--- src/rtl/instruction_fetch_unit_pkg.sv ---
// Shared IF-stage parameters and fetch FSM encoding.
// Decode and the PC/branch unit import this package as well.
package instruction_fetch_unit_pkg;

    localparam int IFU_ADDR_W    = 16;
    localparam int IFU_INSTR_W   = 16;
    localparam int IFU_MEM_DEPTH = 256;
    localparam int IFU_RESET_PC  = 0;

    typedef enum logic [1:0] {
        ST_RUN    = 2'd0,
        ST_HALTED = 2'd1,
        ST_FAULT  = 2'd2
    } fetch_state_e;

    // Done in 32 bits so that a depth of exactly 2^ADDR_W still compares correctly.
    function automatic logic addr_in_range(input logic [31:0] addr, input int depth);
        return addr < 32'(depth);
    endfunction

endpackage

--- src/rtl/instruction_fetch_unit_perf_counters.sv ---
// Free-running 32-bit performance counters for the fetch stage.
// They wrap at 2^32 and are cleared only by reset.
module fetch_perf_counters (
    input  logic        clock,
    input  logic        reset,
    input  logic        fetch_en_i,
    input  logic        stall_en_i,
    output logic [31:0] fetch_count_o,
    output logic [31:0] stall_count_o
);

    logic [31:0] fetch_count_q;
    logic [31:0] fetch_count_d;
    logic [31:0] stall_count_q;
    logic [31:0] stall_count_d;

    always_comb begin
        fetch_count_d = fetch_count_q + (fetch_en_i ? 32'd1 : 32'd0);
        stall_count_d = stall_count_q + (stall_en_i ? 32'd1 : 32'd0);
    end

    always_ff @(posedge clock or negedge reset) begin
        if (!reset) begin
            fetch_count_q <= 32'd0;
            stall_count_q <= 32'd0;
        end else begin
            fetch_count_q <= fetch_count_d;
            stall_count_q <= stall_count_d;
        end
    end

    assign fetch_count_o = fetch_count_q;
    assign stall_count_o = stall_count_q;

endmodule

--- src/rtl/instruction_fetch_unit.sv ---
// IF-stage initiator for a one-cycle synchronous instruction memory.
// Issues addresses, tracks the word in flight, and hands it to decode.
module instruction_fetch_unit
    import instruction_fetch_unit_pkg::*;
#(
    parameter int                ADDR_W    = IFU_ADDR_W,
    parameter int                INSTR_W   = IFU_INSTR_W,
    parameter int                MEM_DEPTH = IFU_MEM_DEPTH,
    parameter logic [ADDR_W-1:0] RESET_PC  = ADDR_W'(IFU_RESET_PC)
) (
    input  logic               clock,
    input  logic               reset,
    output logic [ADDR_W-1:0]  imem_addr,
    input  logic [INSTR_W-1:0] imem_data,
    output logic [INSTR_W-1:0] id_instr,
    output logic [ADDR_W-1:0]  id_pc,
    output logic [ADDR_W-1:0]  id_pc_plus1,
    output logic               id_valid,
    input  logic               id_stall,
    input  logic               redirect_valid,
    input  logic [ADDR_W-1:0]  redirect_pc,
    input  logic               halt_req,
    output logic               halted,
    output logic               fetch_fault,
    output logic [31:0]        fetch_count,
    output logic [31:0]        stall_count
);

    fetch_state_e      state_q;
    logic [ADDR_W-1:0] pc_q;
    logic [ADDR_W-1:0] rsp_pc_q;
    logic              rsp_valid_q;
    logic              fault_q;

    logic stalled;
    logic issue;
    logic pc_ok;
    logic redirect_ok;
    logic transfer;

    assign stalled     = rsp_valid_q & id_stall;
    assign issue       = (state_q == ST_RUN) & ~halt_req & ~stalled;
    assign pc_ok       = addr_in_range(32'(pc_q), MEM_DEPTH);
    assign redirect_ok = addr_in_range(32'(redirect_pc), MEM_DEPTH);
    assign transfer    = rsp_valid_q & ~id_stall & ~redirect_valid;

    // With no read enable on the memory, re-reading rsp_pc is what keeps imem_data stable.
    always_comb begin
        if (redirect_valid) begin
            imem_addr = redirect_pc;
        end else if (issue) begin
            imem_addr = pc_q;
        end else begin
            imem_addr = rsp_pc_q;
        end
    end

    always_ff @(posedge clock or negedge reset) begin
        if (!reset) begin
            state_q     <= ST_RUN;
            pc_q        <= RESET_PC;
            rsp_pc_q    <= RESET_PC;
            rsp_valid_q <= 1'b0;
            fault_q     <= 1'b0;
        end else if (redirect_valid) begin
            if (redirect_ok) begin
                rsp_pc_q    <= redirect_pc;
                rsp_valid_q <= 1'b1;
                pc_q        <= redirect_pc + ADDR_W'(1);
                state_q     <= ST_RUN;
                fault_q     <= 1'b0;
            end else begin
                rsp_valid_q <= 1'b0;
                state_q     <= ST_FAULT;
                fault_q     <= 1'b1;
            end
        end else if (issue) begin
            if (pc_ok) begin
                rsp_pc_q    <= pc_q;
                rsp_valid_q <= 1'b1;
                pc_q        <= pc_q + ADDR_W'(1);
            end else begin
                rsp_valid_q <= 1'b0;
                state_q     <= ST_FAULT;
                fault_q     <= 1'b1;
            end
        end else if (!stalled) begin
            // Any word on display has just transferred, so the pipe is now empty.
            rsp_valid_q <= 1'b0;
            if (state_q == ST_RUN && halt_req) begin
                state_q <= ST_HALTED;
            end else if (state_q == ST_HALTED && !halt_req) begin
                state_q <= ST_RUN;
            end
        end
    end

    assign id_valid    = rsp_valid_q;
    assign id_instr    = imem_data;
    assign id_pc       = rsp_pc_q;
    assign id_pc_plus1 = rsp_pc_q + ADDR_W'(1);
    assign halted      = (state_q == ST_HALTED);
    assign fetch_fault = fault_q;

    fetch_perf_counters u_perf (
        .clock         (clock),
        .reset         (reset),
        .fetch_en_i    (transfer),
        .stall_en_i    (stalled),
        .fetch_count_o (fetch_count),
        .stall_count_o (stall_count)
    );

endmodule
--- config.mk ---
export PLATFORM = asap7
export DESIGN_NAME = instruction_fetch_unit
export DESIGN_NICKNAME = d
export VERILOG_FILES = /design/src/rtl/instruction_fetch_unit_pkg.sv /design/src/rtl/instruction_fetch_unit_perf_counters.sv /design/src/rtl/instruction_fetch_unit.sv
export SDC_FILE = /design/constraint.sdc
export NUM_CORES = 1
export LEC_CHECK = 0
export BUFFER_PORTS_ARGS = -buffer_cell BUFx3_ASAP7_75t_R
export CORE_ASPECT_RATIO = 0.8
export CORE_UTILIZATION = 56
export CORNER = BC
export CTS_CLUSTER_SIZE = 12
export DETAILED_ROUTE_END_ITERATION = 12
export HOLD_SLACK_MARGIN = 5.0
export PLACE_DENSITY_LB_ADDON = 0.1
export SYNTH_ARGS = -nofsm -noshare
export SYNTH_HDL_FRONTEND = slang
export SYNTH_SLANG_ARGS = --single-unit
--- constraint.sdc ---
# times in ps, capacitances in fF
create_clock -name clock -period 540 [get_ports clock]
set_input_delay 54 -clock clock [delete_from_list [all_inputs] [get_ports clock]]
set_output_delay 54 -clock clock [all_outputs]
set_load 5 [all_outputs]
--- asap7_excerpts/config.mk ---
# Excerpt of asap7/config.mk
# The design's config.mk overrides what is set with ?=.
export DONT_USE_CELLS          = *x1p*_ASAP7* *xp*_ASAP7*
export DONT_USE_CELLS          += SDF* ICG*
export MIN_ROUTING_LAYER       ?= M2
export MIN_CLK_ROUTING_LAYER   ?= M4
export MAX_ROUTING_LAYER       ?= M7
--- asap7_excerpts/tech.lef ---
# Excerpt of asap7/lef/asap7_tech_1x_201209.lef
LAYER M1
  TYPE ROUTING ;
  DIRECTION VERTICAL ;
  PITCH 0.036 ;
  WIDTH 0.018 ;
END M1
LAYER M2
  TYPE ROUTING ;
  DIRECTION HORIZONTAL ;
  WIDTH 0.018 ;
  PITCH 0.045 0.036 ;
END M2
LAYER M3
  TYPE ROUTING ;
  DIRECTION VERTICAL ;
  PITCH 0.036 ;
  WIDTH 0.018 ;
END M3
LAYER M4
  TYPE ROUTING ;
  DIRECTION HORIZONTAL ;
  PITCH 0.048 ;
  WIDTH 0.024 ;
END M4
LAYER M5
  TYPE ROUTING ;
  DIRECTION VERTICAL ;
  PITCH 0.048 ;
  WIDTH 0.024 ;
END M5
LAYER M6
  TYPE ROUTING ;
  DIRECTION HORIZONTAL ;
  PITCH 0.064 ;
  WIDTH 0.032 ;
END M6
LAYER M7
  TYPE ROUTING ;
  DIRECTION VERTICAL ;
  PITCH 0.064 ;
  WIDTH 0.032 ;
  TYPE ROUTING ;
  DIRECTION VERTICAL ;
END M7
# Excerpt of asap7/lef/asap7sc7p5t_28_R_1x_220121a.lef
SITE asap7sc7p5t
  CLASS CORE ;
  SIZE 0.054 BY 0.270 ;
END asap7sc7p5t
--- asap7_excerpts/setRC.tcl ---
# Excerpt of asap7/setRC.tcl
# Resistance in kohm and capacitance in fF, per um of wire. Final timing uses extracted values instead.
set_layer_rc -layer M2 -resistance 4.62311E-02 -capacitance 1.84542E-01
set_layer_rc -layer M3 -resistance 3.63251E-02 -capacitance 1.53955E-01
set_layer_rc -layer M4 -resistance 2.03083E-02 -capacitance 1.89434E-01
set_layer_rc -layer M5 -resistance 1.93005E-02 -capacitance 1.71593E-01
set_layer_rc -layer M6 -resistance 1.18619E-02 -capacitance 1.76146E-01
set_layer_rc -layer M7 -resistance 1.25311E-02 -capacitance 1.47030E-01
set_wire_rc -signal -resistance 3.23151E-02 -capacitance 1.73323E-01
set_wire_rc -clock -resistance 5.13971E-02 -capacitance 1.44549E-01
--- asap7_excerpts/cells.lib ---
/* An excerpt, not the whole library; the values are those that the flow read. Cells: for some kinds
   of gate, the type with the most instances after synthesis of the first run. Some cells of the
   worst setup path after layout of the first run are included. Delay tables are given for some arcs
   of that path. Further tables are examples, with their first few index points only. Units and
   nominal conditions, the same in each file, are given once. Everything else is left out. */
/* asap7/lib/NLDM/asap7sc7p5t_INVBUF_RVT_FF_nldm_220122.lib.gz */
library (asap7sc7p5t_INVBUF_RVT_FF_nldm_211120) {
  delay_model : table_lookup;
  capacitive_load_unit (1,ff);
  leakage_power_unit : "1pW";
  time_unit : "1ps";
  voltage_unit : "1V";
  nom_temperature : 0;
  nom_voltage : 0.77;
  operating_conditions (PVT_0P77V_0C) {
    process : 1;
    temperature : 0;
    voltage : 0.77;
  }
  lu_table_template (delay_template_7x7_x1) {
    variable_1 : input_net_transition;
    variable_2 : total_output_net_capacitance;
  }
  cell (BUFx3_ASAP7_75t_R) {
    area : 0.08748;
    pin (Y) {
      direction : output;
      function : "A";
      timing () {
        related_pin : "A";
        timing_sense : positive_unate;
        timing_type : combinational;
        cell_fall (delay_template_7x7_x1) {
          index_1 ("5, 10, 20, 40, 80, 160, 320");
          index_2 ("1.44, 2.88, 5.76, 11.52, 23.04, 46.08, 92.16");
          values ( \
            "12.1753, 13.7857, 16.5021, 21.2998, 30.376, 48.2728, 83.9723", \
            "13.7892, 15.4008, 18.1104, 22.91, 31.9999, 49.9048, 85.5989", \
            "16.8735, 18.4813, 21.196, 26.0084, 35.091, 52.977, 88.6855", \
            "21.4569, 23.1935, 26.0286, 30.9357, 40.0614, 57.9568, 93.6266", \
            "27.9178, 29.7985, 32.795, 37.8172, 47.0131, 64.9496, 100.498", \
            "36.7644, 38.8452, 42.1467, 47.4446, 56.6964, 74.5096, 110.114", \
            "49.6091, 51.953, 55.6697, 61.3955, 71.0156, 88.8578, 124.479" \
          );
        }
      }
    }
    pin (A) {
      direction : input;
      capacitance : 0.693513;
      rise_capacitance : 0.693366;
      fall_capacitance : 0.693513;
    }
  }
  cell (INVx1_ASAP7_75t_R) {
    area : 0.04374;
    leakage_power () {
      value : 32.6162;
    }
    pin (Y) {
      direction : output;
      function : "!A";
      timing () {
        related_pin : "A";
        timing_sense : negative_unate;
        timing_type : combinational;
        cell_rise (delay_template_7x7_x1) {
          index_1 ("5, 10, 20, 40, 80, 160, 320");
          index_2 ("0.72, 1.44, 2.88, 5.76, 11.52, 23.04, 46.08");
          values ( \
            "5.14806, 7.10554, 10.9386, 18.4988, 33.611, 63.8098, 124.057", \
            "6.61307, 8.77241, 12.5882, 20.1878, 35.2695, 65.3812, 125.717", \
            "8.68634, 11.5546, 16.0743, 23.6779, 38.7117, 68.7532, 129.057", \
            "11.5826, 15.3862, 21.4407, 30.6086, 45.8807, 76.0423, 136.01", \
            "15.5679, 20.7902, 28.861, 41.2033, 59.6935, 89.9615, 149.886", \
            "21.3729, 28.3053, 39.0587, 55.8996, 80.5968, 117.616, 178.899", \
            "30.1036, 39.2435, 53.6985, 75.924, 109.691, 159.007, 233.942" \
          );
        }
      }
    }
    pin (A) {
      direction : input;
      capacitance : 0.683716;
      rise_capacitance : 0.683678;
      fall_capacitance : 0.683716;
    }
  }
}
/* asap7/lib/NLDM/asap7sc7p5t_SIMPLE_RVT_FF_nldm_211120.lib.gz */
library (asap7sc7p5t_SIMPLE_RVT_FF_nldm_250407) {
  power_lut_template (power_template_7x7) {
    variable_1 : input_transition_time;
    variable_2 : total_output_net_capacitance;
  }
  cell (OR3x1_ASAP7_75t_R) {
    area : 0.08748;
    cell_leakage_power : 72.8067;
    leakage_power () {
      value : 72.8067;
    }
    pin (Y) {
      direction : output;
      function : "(A) + (B) + (C)";
    }
    pin (A) {
      direction : input;
      capacitance : 0.653695;
      rise_capacitance : 0.653695;
      fall_capacitance : 0.652467;
    }
    pin (B) {
      direction : input;
      capacitance : 0.613187;
      rise_capacitance : 0.60146;
      fall_capacitance : 0.613187;
    }
    pin (C) {
      direction : input;
      capacitance : 0.646268;
      rise_capacitance : 0.633163;
      fall_capacitance : 0.646268;
    }
  }
  cell (XNOR2x2_ASAP7_75t_R) {
    area : 0.16038;
    cell_leakage_power : 154.365;
    leakage_power () {
      value : 154.365;
    }
    pin (Y) {
      direction : output;
      function : "(A * B) + (!A * !B)";
      internal_power () {
        related_pin : "B";
        rise_power (power_template_7x7) {
          index_1 ("5, 10");
          index_2 ("1.44, 2.88, 5.76");
          values ( \
            "1.28126, 1.30148, 1.31864", \
            "1.26902, 1.28803, 1.30624" \
          );
        }
      }
    }
    pin (A) {
      direction : input;
      capacitance : 1.08224;
      rise_capacitance : 1.07583;
      fall_capacitance : 1.08224;
    }
    pin (B) {
      direction : input;
      capacitance : 1.01434;
      rise_capacitance : 1.01434;
      fall_capacitance : 0.918217;
    }
  }
}
/* asap7/lib/NLDM/asap7sc7p5t_SEQ_RVT_FF_nldm_220123.lib */
library (asap7sc7p5t_SEQ_RVT_FF_nldm_220123) {
  power_lut_template (passive_power_template_7x1) {
    variable_1 : input_transition_time;
  }
  cell (DFFASRHQNx1_ASAP7_75t_R) {
    area : 0.37908;
    leakage_power () {
      value : 190.671;
    }
    pin (QN) {
      direction : output;
      function : "IQN";
    }
    pin (CLK) {
      direction : input;
      capacitance : 0.503152;
      rise_capacitance : 0.503152;
      fall_capacitance : 0.502958;
      internal_power () {
        when : "(!D * !RESETN * !SETN * !QN)";
        rise_power (passive_power_template_7x1) {
          index_1 ("5, 10, 20");
          values ( \
            "0.3345, 0.32966, 0.324972" \
          );
        }
      }
    }
    pin (D) {
      direction : input;
      capacitance : 0.623429;
      rise_capacitance : 0.623429;
      fall_capacitance : 0.620511;
    }
    pin (RESETN) {
      direction : input;
      capacitance : 0.802909;
      rise_capacitance : 0.802909;
      fall_capacitance : 0.800303;
    }
    pin (SETN) {
      direction : input;
      capacitance : 1.16446;
      rise_capacitance : 1.16211;
      fall_capacitance : 1.16446;
    }
    ff (IQN,IQNN) {
      clear : "!SETN";
      clocked_on : "CLK";
      next_state : "!D";
      preset : "!RESETN";
    }
  }
}
# The excerpt's cells in the synthesized netlist of the first run
# synth_cell_usage
lib_cell	n	total_area_um2
DFFASRHQNx1	100	37.908
INVx1	95	4.155
XNOR2x2	53	8.500
OR3x1	39	3.412
BUFx3	3	0.262
types not in the excerpt (28)	277	28.329
total	567	82.567

# Slew, load and delay along the final worst setup path of the first run
# Loads are pin plus wire capacitance. Wire resistance can move a delay away from a plain table lookup.
# layout_launch
kind	reg-to-output
launch_clock_arrival_ps	49.0
# layout_arcs
lib_cell	arc	edge_in_out	input_wire_delay_ps	input_transition_ps	load_cap_fF	arc_delay_ps
DFFASRHQNx1	CLK -> QN	rise -> fall	0.0	21.8	5.16	58.9
INVx1	A -> Y	fall -> rise	0.2	39.4	4.62	26.6
AOI211x1	A1 -> Y	rise -> fall	0.2	36.7	18.73	87.7
OA211x2	A2 -> Y	fall -> fall	5.3	185.1	0.69	54.0
AO21x1	B -> Y	fall -> fall	0.1	13.2	0.94	17.4
BUFx3	A -> Y	fall -> fall	0.1	9.7	5.17	17.3
# layout_path_end
t_arrival_ps	317.1
required_ps	486.0
path_slack_ps	168.9

==> results of run 1 <==
[per-layer routing]
layer / up-vias / GRT usage (%) / wire length [µm]
M2: 3122 / 23.6 / 622
M6: 0 / 0.123 / 1
M1: 2136 / - / -
M3: 377 / 18.9 / 747
M5: 6 / 2.74 / 62
M7: - / 0 / 0
M4: 107 / 4.17 / 185
[worst max-delay path by stage]
| stage | endpoint | slack, ps | cells past startpoint |
|---|---|---|---|
| CTS | imem_addr[13] | 170 | 5 |
| global route | imem_addr[14] | 156 | 5 |
| global placement | imem_addr[12] | 231 | 5 |
| finish | imem_addr[13] | 169 | 5 |
| floorplan | id_pc_plus1[15] | 261 | 5 |
| detailed placement | id_pc[1] | 227 | 6 |
[cell usage after synthesis]
library cell,instances,share of area (%)
OR4x2,2,0.28
TIEHIx1,1,0.053
AND2x2,36,3.8
OA22x2,1,0.18
OAI22x1,2,0.35
XNOR2x2,53,10
NOR2x1,17,1.8
OR4x1,27,3.3
OR3x4,4,0.64
AOI21x1,6,0.85
NAND3x1,2,0.39
AND5x1,1,0.14
OR3x1,39,4.1
OA31x2,1,0.26
AND4x1,1,0.12
BUFx6f,2,0.35
AND3x1,1,0.11
BUFx2,29,2.6
AO21x1,23,2.4
DFFASRHQNx1,100,46
AO211x2,2,0.57
OA211x2,10,1.4
AO31x2,1,0.28
AOI211x1,1,0.21
OAI21x1,22,3.1
XOR2x2,5,0.97
OR5x1,11,1.6
BUFx3,3,0.32
OR2x2,11,1.2
NAND2x1,29,3.1
INVx1,95,5.0
XNOR2x1,8,1.7
OA21x2,21,2.6
[power groups by stage]
stage	sequential (mW)	clock, mW	combinational (mW)
floorplan	0.252	0	0.110
global placement	0.254	0	0.147
detailed placement	0.254	0	0.149
CTS	0.248	0.169	0.149
global route	0.250	0.175	0.155
finish	0.248	0.166	0.148
[logic make-up (layout without fill, tap and decap cells)]
kind of cell	count (synthesis)	in the layout	share of synthesized area, %
other	1	100	0.0530
and+or+nand+nor	181	181	20.6
AOI/OAI and AO/OA	90	90	12.3
xor gates and xnor gates	66	66	13.0
DFF	100	100	45.9
buffers and inverters	129	247	8.26
[per-stage QoR]
step | hold slack [ps] | util [%]
5_1_grt | 16.4 | 70.8
3_5_place_dp | 40.3 | 69.4
6_report | 14.4 | 70.8
3_3_place_gp | 40.6 | 69.2
4_1_cts | 17.6 | 70.8
2_1_floorplan | 37.1 | -
[state kept, by name, indices dropped and copies added, names as in the netlist]
register              cells
u_perf.stall_count_o     32
fetch_fault               1
pc_q                     16
id_pc                    16
state_q                   2
u_perf.fetch_count_o     32
id_valid                  1
[final cells by class]
cell class | instances | area, µm²
Clock inverter | 4 | 0.569
Fill cell | 777 | 41.5
Sequential cell | 100 | 37.9
Tap cell | 78 | 2.27
Clock buffer | 12 | 1.44
Tie cell | 100 | 4.37
Timing Repair Buffer | 136 | 12.1
Inverter | 95 | 4.16
Multi-Input combinational cell | 337 | 37.8
==> impl_metrics.csv, run 1 <==
group,metric,value,unit
setup_path,r2r_cells,5,
setup_path,r2r-start,"id_valid",
setup_path,critPathArrivalTime,317,ps
detailed_routing,num_vias,5748,
power,p_clk_share,29.5,%
clocking,htreeDepth,3,
timing,timing.fmax,2700,MHz
place,dpl_cell_area,98.6,µm²
detailed_routing,drc,0,
setup_path,worstPathMaxFanout,20,
timing,max-slew-margin-rel,42.1,%
synthesis,ys_ff_latch,100,
floorplanning,ios,168,
floorplanning,dieHeight,12.9,µm
finish,layout_commonest_cell,"BUFx3",
global_routing,grtUsageTotal,10.0,%
detailed_routing,totalWireLength,1.62,mm
worst_hold_path,hold_class,"in -> async",
setup_path,crit_slowest_cell,"AOI211x1",
timing,setup_viol,0,
timing,finalCriticalPeriod,371,ps
synthesis,synth_cell_types,33,
setup_path,crit_path_max_incr_delay,88,ps
clocking,holdBufCountCts,0,
global_routing,grt_pass1_vias,5409,
setup_path,crit_path_cell_trace,"INVx1 -> AOI211x1 -> OA211x2 -> AO21x1 -> BUFx3",
clocking,cts_tree,"built",
synthesis,avgSynthCellArea,0.146,µm²
timing,worstMarginPinSlew,185,ps
detailed_routing,wl_per_cell,1.88,µm
clocking,clock_latency,50,ps
place,place.gp.congestion,0.590,
detailed_routing,dr.pass1.iters,4,
setup_path,cp-start-kind,"flop",
clocking,clk_pin_slew,23,ps
floorplanning,die-area,200,µm²
synthesis,ys_seq_area_share,45.9,%
timing,rsz0062_at_grt,"false",
setup_path,critPathTopFamily,"compound AO/OA/AOI/OAI gates",
floorplanning,die_w,15.6,µm
global_routing,grt_max_degree,54,
power,power.total,0.563,mW
place,port_buffers,135,
global_routing,grt.overflow.total,0,
finish,drive_gt1_share,38.1,%
timing,drv_slew,0,
finish,area_delta_synth_final,21.9,%
setup_path,crit_path_start,"id_valid",
detailed_routing,viasPerCell,6.67,
timing,final.setup.worst_slack,169,ps
setup_path,required,486,ps
timing,tns,0,ps
timing,hold_viol_final,0,
place,dp_slack,227,ps
setup_path,endpoint_kind,"output port",
clocking,post-cts-setup-buffer-count,0,
setup_path,r2r_setup_slack,273,ps
status,status,"finished, final reports clean",
power,leakage,55.2,nW
place,place_inst,846,
power,intPower,0.366,mW
power,comb_power_share,26.4,%
finish,finalNonFillerCells,862,
clocking,root_buffer,"BUFx4",
power,irDropWorstVdd,1870,µV
global_routing,grt_pass1_wl,2.64,mm
setup_path,r2r-end,"u_perf.fetch_count_o[20]",
synthesis,synth_area,82.6,µm²
floorplanning,start_util,58.1,%
detailed_routing,initialDrtViolationCount,156,
setup_path,path_buf_inv,2,
power,swShare,35.0,%
setup_path,path_class,"reg -> out",
finish,n_antenna_cell,0,
synthesis,yosys_warnings,1,
power,p_per_area,5590,mW/mm²
place,dp_hpwl,1.25,mm
timing,finalClockSkew,3.55,ps
power,seqPwrFrac,44.1,%
timing,timing.final.crit_share,68.7,%
power,p_sw,0.197,mW
floorplanning,coreArea,142,µm²
clocking,cts_resized,0,
detailed_routing,drtAntennaViolNets,0,
finish,fin_area,101,µm²
clocking,clockBufferDepth,2,
flow_run,drv_cap,0,
floorplanning,std_cell_rows,39,
finish,layout.nets,816,
synthesis,netlist_instances,567,
clocking,cts_buffers,9,
finish,final_cell_mix,"BUFx3, DFFASRHQNx1, TIEHIx1",
clocking,cts_sinks,100,
No activity file was read; power rests on OpenSTA's default activity.
==> run 2, diff against run 1 <==
--- a/config.mk
+++ b/config.mk
@@ -5,9 +5,10 @@
 export SDC_FILE = /design/constraint.sdc
 export NUM_CORES = 1
 export LEC_CHECK = 0
+export ABC_AREA = 1
 export BUFFER_PORTS_ARGS = -buffer_cell BUFx3_ASAP7_75t_R
 export CORE_ASPECT_RATIO = 0.8
-export CORE_UTILIZATION = 56
+export CORE_UTILIZATION = 51
 export CORNER = BC
 export CTS_CLUSTER_SIZE = 12
 export DETAILED_ROUTE_END_ITERATION = 12
==> constraint.sdc (replaced) <==
# times in ps, capacitances in fF
create_clock -name clock -period 340 [get_ports clock]
set_input_delay 34 -clock clock [delete_from_list [all_inputs] [get_ports clock]]
set_output_delay 34 -clock clock [all_outputs]
set_load 5 [all_outputs]
==> impl_metrics.csv, run 2 <==
group,metric,value,unit
status,status,"finished, final reports clean",
timing,rsz0062_at_grt,"false",
clocking,clock_latency,51,ps
finish,drive_gt1_share,30.7,%
synthesis,synthXorXnorAreaFrac,9.78,%
floorplanning,coreArea,188,µm²
clocking,htreeDepth,3,
detailed_routing,viasPerCell,6.28,
clocking,clockBufferDepth,2,
place,place.gp.congestion,0.571,
setup_path,critPathArrivalTime,269,ps
setup_path,crit_path_cell_trace,"INVx4 -> AO21x1 -> NOR2x2 -> BUFx3 -> NOR2x2 -> INVx1 -> AO21x1 -> BUFx3",
power,power.total,0.859,mW
finish,final.fill_count,1127,
timing,setup_viol,0,
synthesis,synth-simple-area-share,33.5,%
floorplanning,dieHeight,14.4,µm
detailed_routing,dr.pass1.iters,3,
worst_hold_path,holdPathStages,4,
global_routing,grt_pass1_vias,6007,
setup_path,crit_path_max_incr_delay,65,ps
flow_run,drv_cap,0,
finish,area_delta_synth_final,19.1,%
setup_path,r2r-end,"pc_q[4]",
power,p_per_area,7310,mW/mm²
setup_path,r2r-start,"id_valid",
place,port_buffers,135,
floorplanning,ios,168,
setup_path,endpoint_kind,"output port",
global_routing,use_m3,16.3,%
finish,n_antenna_cell,0,
global_routing,grt_pass1_wl,2.95,mm
global_routing,grt_max_degree,63,
timing,timing.fmax,3300,MHz
finish,finish.utilization,62.5,%
place,dp_hpwl,1.53,mm
floorplanning,die-area,254,µm²
timing,tns,0,ps
global_routing,grt.overflow.total,0,
synthesis,synth_area,98.7,µm²
synthesis,synth_area_leader_cell,"DFFASRHQNx1",
floorplanning,std_cell_rows,45,
global_routing,busiest_layer,"M2",
finish,final_cell_mix,"BUFx3, NOR2x1, INVx1",
setup_path,path_class,"reg -> out",
setup_path,critPathTopFamily,"buffers and inverters",
clocking,clk_pin_slew,22,ps
synthesis,yosysMostFrequentCell,"NOR2x1",
clocking,root_buffer,"BUFx4",
timing,holdWs,10.2,ps
global_routing,grtUsageTotal,9.03,%
synthesis,ys_seq_area_share,38.4,%
setup_path,r2r_cells,8,
detailed_routing,totalWireLength,1.85,mm
clocking,cts_tree,"built",
synthesis,avgSynthCellArea,0.134,µm²
global_routing,use_m4,2.88,%
finish,layout.nets,1001,
timing,final.setup.worst_slack,37.3,ps
setup_path,r2r_setup_slack,84,ps
detailed_routing,initialDrtViolationCount,108,
detailed_routing,num_vias,6646,
clocking,cts_resized,0,
synthesis,synth_top_area_share,38.4,%
setup_path,path_buf_inv,4,
synthesis,netlist_instances,737,
setup_path,required,306,ps
synthesis,synth_compound_area_share,9.95,%
synthesis,synth_cell_types,32,
synthesis,synthAdderAreaFrac,0,%
synthesis,async_flop_share,100,%
synthesis,yosys_warnings,1,
timing,finalClockSkew,4.48,ps
worst_hold_path,hold_class,"in -> reg",
place,dp_slack,88.7,ps
synthesis,synth_comb_area_leader,"simple AND/OR/NAND/NOR gates",
setup_path,cp-start-kind,"flop",
finish,fin_area,118,µm²
power,irDropWorstVdd,3550,µV
global_routing,use_m2,22.8,%
place,dpl_cell_area,116,µm²
worst_hold_path,min_delay_worst_endpoint,"state_q[0]",
floorplanning,start_util,52.4,%
synthesis,synthFlopType,"DFFASRHQNx1",
synthesis,synth_common_cells,"NOR2x1, INVx1, DFFASRHQNx1, NAND2x1, XOR2x2",
timing,max-slew-margin-rel,43.8,%
timing,worstMarginPinSlew,180,ps
timing,hold_viol_final,0,
place,place_inst,1041,
detailed_routing,drtAntennaViolNets,0,
clocking,cts_sinks,100,
worst_hold_path,hp-start,"halt_req",
finish,layout_commonest_cell,"BUFx3",
timing,timing.final.crit_share,89.0,%
timing,finalCriticalPeriod,303,ps
detailed_routing,drc,0,
synthesis,netlist_top_cells_area,"DFFASRHQNx1, NOR2x1, XOR2x2, NAND2x1, INVx1",
detailed_routing,wl_per_cell,1.75,µm
floorplanning,die_w,17.6,µm
timing,drv_slew,0,
setup_path,crit_slowest_cell,"DFFASRHQNx1",
clocking,cts_buffers,9,
synthesis,ys_ff_latch,100,
setup_path,worstPathMaxFanout,12,
power,leakage,70.9,nW
finish,finalNonFillerCells,1059,
==> run 2: changes by cell type in the layout (fill, tap and decap cells not counted), moves of 11 or more <==
cell     change
INVx1       +25
OR4x1       -26
NAND2x1     +49
XOR2x2      +52
OA21x2      -13
NOR3x1      +14
AND3x1      +15
NOR2x1     +107
XNOR2x2     -52
NAND3x1     +26
OR5x1       -11
OR3x1       -38
AND2x2      +11
==> run 2: worst max path at each step <==
stage / start / endpoint / slack [ps] / cells after the start
5_1_grt: id_valid / imem_addr[8] / 28 / 8
3_5_place_dp: redirect_valid / id_pc[1] / 89 / 9
6_report: id_valid / imem_addr[8] / 37 / 8
2_1_floorplan: id_valid / imem_addr[13] / 117 / 7
3_3_place_gp: redirect_valid / id_pc[4] / 90 / 9
4_1_cts: id_valid / imem_addr[11] / 38 / 8
==> run 2: what timing repair did <==
action / 4_1_cts / 5_1_grt
endpoints found under the hold margin: 2 / 1
setup buffers: 0 / 0
hold buffers: 1 / 1
==> run 2: cell families (layout without fill, tap and decap cells) <==
kind of cell	count (synthesis)	count (layout)
compound gates	92	92
xor+xnor	60	60
buf+inv	152	285
flops	100	100
other cells	1	100
simple gates	332	332
==> run 2: power breakdown <==
part           switching [mW]  internal [mW]
registers              0.0196          0.349
clock network           0.162         0.0903
logic                   0.143         0.0954
==> run 2: per-layer routing <==
| metal | routed length (µm) | vias up |
|---|---|---|
| M1 | - | 2579 |
| M2 | 781 | 3616 |
| M3 | 842 | 342 |
| M4 | 151 | 109 |
| M5 | 73 | 0 |
| M6 | 0 | 0 |
| M7 | 0 | - |
==> run 2: final cells by class <==
class,count,area [µm²],area share [%]
Clock inverter,6,0.787,0.669
Tap cell,90,2.62,2.23
Sequential cell,100,37.9,32.2
Multi-Input combinational cell,484,52.6,44.7
Timing Repair Buffer,144,12.7,10.8
Tie cell,100,4.37,3.72
Clock buffer,10,1.09,0.930
Inverter,125,5.58,4.75
==> run 2: worst register-to-register path: cells and delay by family, from the launching register on <==
| family | cells | stage delay [ps] |
|---|---|---|
| compound gates | 3 | 93 |
| buf+inv | 3 | 68 |
| flops | 1 | 65 |
| simple gates | 2 | 20 |
==> run 3, diff against run 2 <==
--- a/config.mk
+++ b/config.mk
@@ -7,13 +7,14 @@
 export LEC_CHECK = 0
 export ABC_AREA = 1
 export BUFFER_PORTS_ARGS = -buffer_cell BUFx3_ASAP7_75t_R
-export CORE_ASPECT_RATIO = 0.8
-export CORE_UTILIZATION = 51
+export CORE_ASPECT_RATIO = 0.9
+export CORE_UTILIZATION = 30
 export CORNER = BC
 export CTS_CLUSTER_SIZE = 12
 export DETAILED_ROUTE_END_ITERATION = 12
 export HOLD_SLACK_MARGIN = 5.0
 export PLACE_DENSITY_LB_ADDON = 0.1
+export SETUP_SLACK_MARGIN = 2.0
 export SYNTH_ARGS = -nofsm -noshare
 export SYNTH_HDL_FRONTEND = slang
 export SYNTH_SLANG_ARGS = --single-unit
==> impl_metrics.csv, run 3 (same netlist as run 2, synthesis figures left out) <==
group,metric,value,unit
finish,layout.nets,999,
setup_path,worstPathMaxFanout,13,
detailed_routing,wl_per_cell,2.01,µm
clocking,cts_tree,"built",
setup_path,endpoint_kind,"output port",
clocking,cts_sinks,100,
detailed_routing,dr.pass1.iters,4,
clocking,root_buffer,"BUFx4",
power,irDropWorstVdd,1940,µV
detailed_routing,initialDrtViolationCount,105,
power,p_per_area,7320,mW/mm²
clocking,post-cts-setup-buffer-count,0,
clocking,clk_pin_slew,24,ps
detailed_routing,drtAntennaViolNets,0,
detailed_routing,viasPerCell,6.03,
timing,timing.fmax,3240,MHz
place,dp_hpwl,1.77,mm
clocking,clockBufferDepth,2,
floorplanning,coreArea,324,µm²
timing,finalClockSkew,6.68,ps
floorplanning,die-area,406,µm²
global_routing,grt_pass1_vias,6264,
detailed_routing,totalWireLength,2.19,mm
floorplanning,start_util,30.4,%
global_routing,grt_pass1_wl,3.38,mm
floorplanning,ios,168,
clocking,clock_latency,55,ps
setup_path,critPathArrivalTime,275,ps
finish,n_antenna_cell,0,
timing,max-slew-margin-rel,51.1,%
floorplanning,std_cell_rows,63,
global_routing,grt_max_degree,60,
place,dp_slack,83.2,ps
setup_path,path_class,"reg -> out",
global_routing,grt.overflow.total,0,
finish,finalNonFillerCells,1093,
floorplanning,die_w,21.1,µm
finish,layout_commonest_cell,"BUFx3",
place,place_inst,1075,
place,port_buffers,135,
timing,worstMarginPinSlew,157,ps
clocking,htreeDepth,3,
setup_path,cp-start-kind,"flop",
detailed_routing,drc,0,
clocking,cts_buffers,9,
setup_path,r2r_setup_slack,77,ps
finish,area_delta_synth_final,19.9,%
finish,drive_gt1_share,30.5,%
status,status,"finished, final reports clean",
timing,hold_viol_final,0,
power,leakage,70.5,nW
finish,final_cell_mix,"BUFx3, NOR2x1, INVx1",
flow_run,drv_cap,0,
timing,timing.final.crit_share,90.9,%
timing,holdWs,9.33,ps
detailed_routing,wl_m4,114,µm
global_routing,grtUsageTotal,6.65,%
timing,final.setup.worst_slack,31.0,ps
timing,setup_viol,0,
floorplanning,dieHeight,19.2,µm
detailed_routing,wl_m2,985,µm
timing,drv_slew,0,
place,place.gp.congestion,0.541,
finish,finish.utilization,36.5,%
detailed_routing,num_vias,6589,
detailed_routing,route.m3.wl,1.01,mm
setup_path,required,306,ps
timing,rsz0062_at_grt,"false",
timing,finalCriticalPeriod,309,ps
worst_hold_path,hold_class,"in -> async",
timing,tns,0,ps
clocking,cts_resized,0,
==> run 3: per-stage QoR <==
| step | total power, mW | instance area (µm²) |
|---|---|---|
| 2_1_floorplan | 0.560 | 103 |
| 3_3_place_gp | 0.622 | 116 |
| 3_5_place_dp | 0.621 | 116 |
| 4_1_cts | 0.878 | 118 |
| 5_1_grt | 0.898 | 118 |
| 6_report | 0.866 | 118 |
==> run 3: area by class of cell <==
type                            instances  area (µm²)
Clock buffer                            9       0.919
Multi-Input combinational cell        484        52.6
Tap cell                              126        3.67
Timing Repair Buffer                  142        12.5
Clock inverter                          7       0.904
Tie cell                              100        4.37
Sequential cell                       100        37.9
Inverter                              125        5.58
Fill cell                            1722         206
==> run 3: worst paths after layout <==
check | endpoint | from | cells after the start
worst max-delay path | imem_addr[8] | id_valid | 7
worst min-delay path | u_perf.stall_count_o[28] | reset | 2
worst max register to register | pc_q[4] | id_valid | 8
worst min register to register | fetch_fault | fetch_fault | 1
max in group asynchronous | u_perf.fetch_count_o[10] | reset | 3
min in group clock | id_pc[7] | redirect_pc[7] | 3
==> run 3: repair_timing <==
| item | in CTS | in global routing |
|---|---|---|
| endpoints found under the setup margin | 0 | 0 |
| hold buffers | 2 | 0 |
| endpoints found under the hold margin | 9 | 0 |
==> run 3: per-layer routing <==
metal	share of wire (%)	GRT usage [%]
M7	0	0
M6	0.046	0.0455
M5	4.0	2.05
M2	45	16.2
M4	5.2	2.08
M3	46	12.4
==> run 3: critical path, cell delays in order, from the launching register on <==
cell	delay [ps]
DFFASRHQNx1	65
INVx4	10
AO21x1	21
NOR2x2	27
NOR2x2	32
AND2x2	25
AO21x1	16
BUFx3	17
==> run 3: report_power, final <==
part           switching [mW]  internal (mW)
sequential             0.0196          0.349
combinational           0.145         0.0952
clock                   0.177         0.0807
total                   0.342          0.524
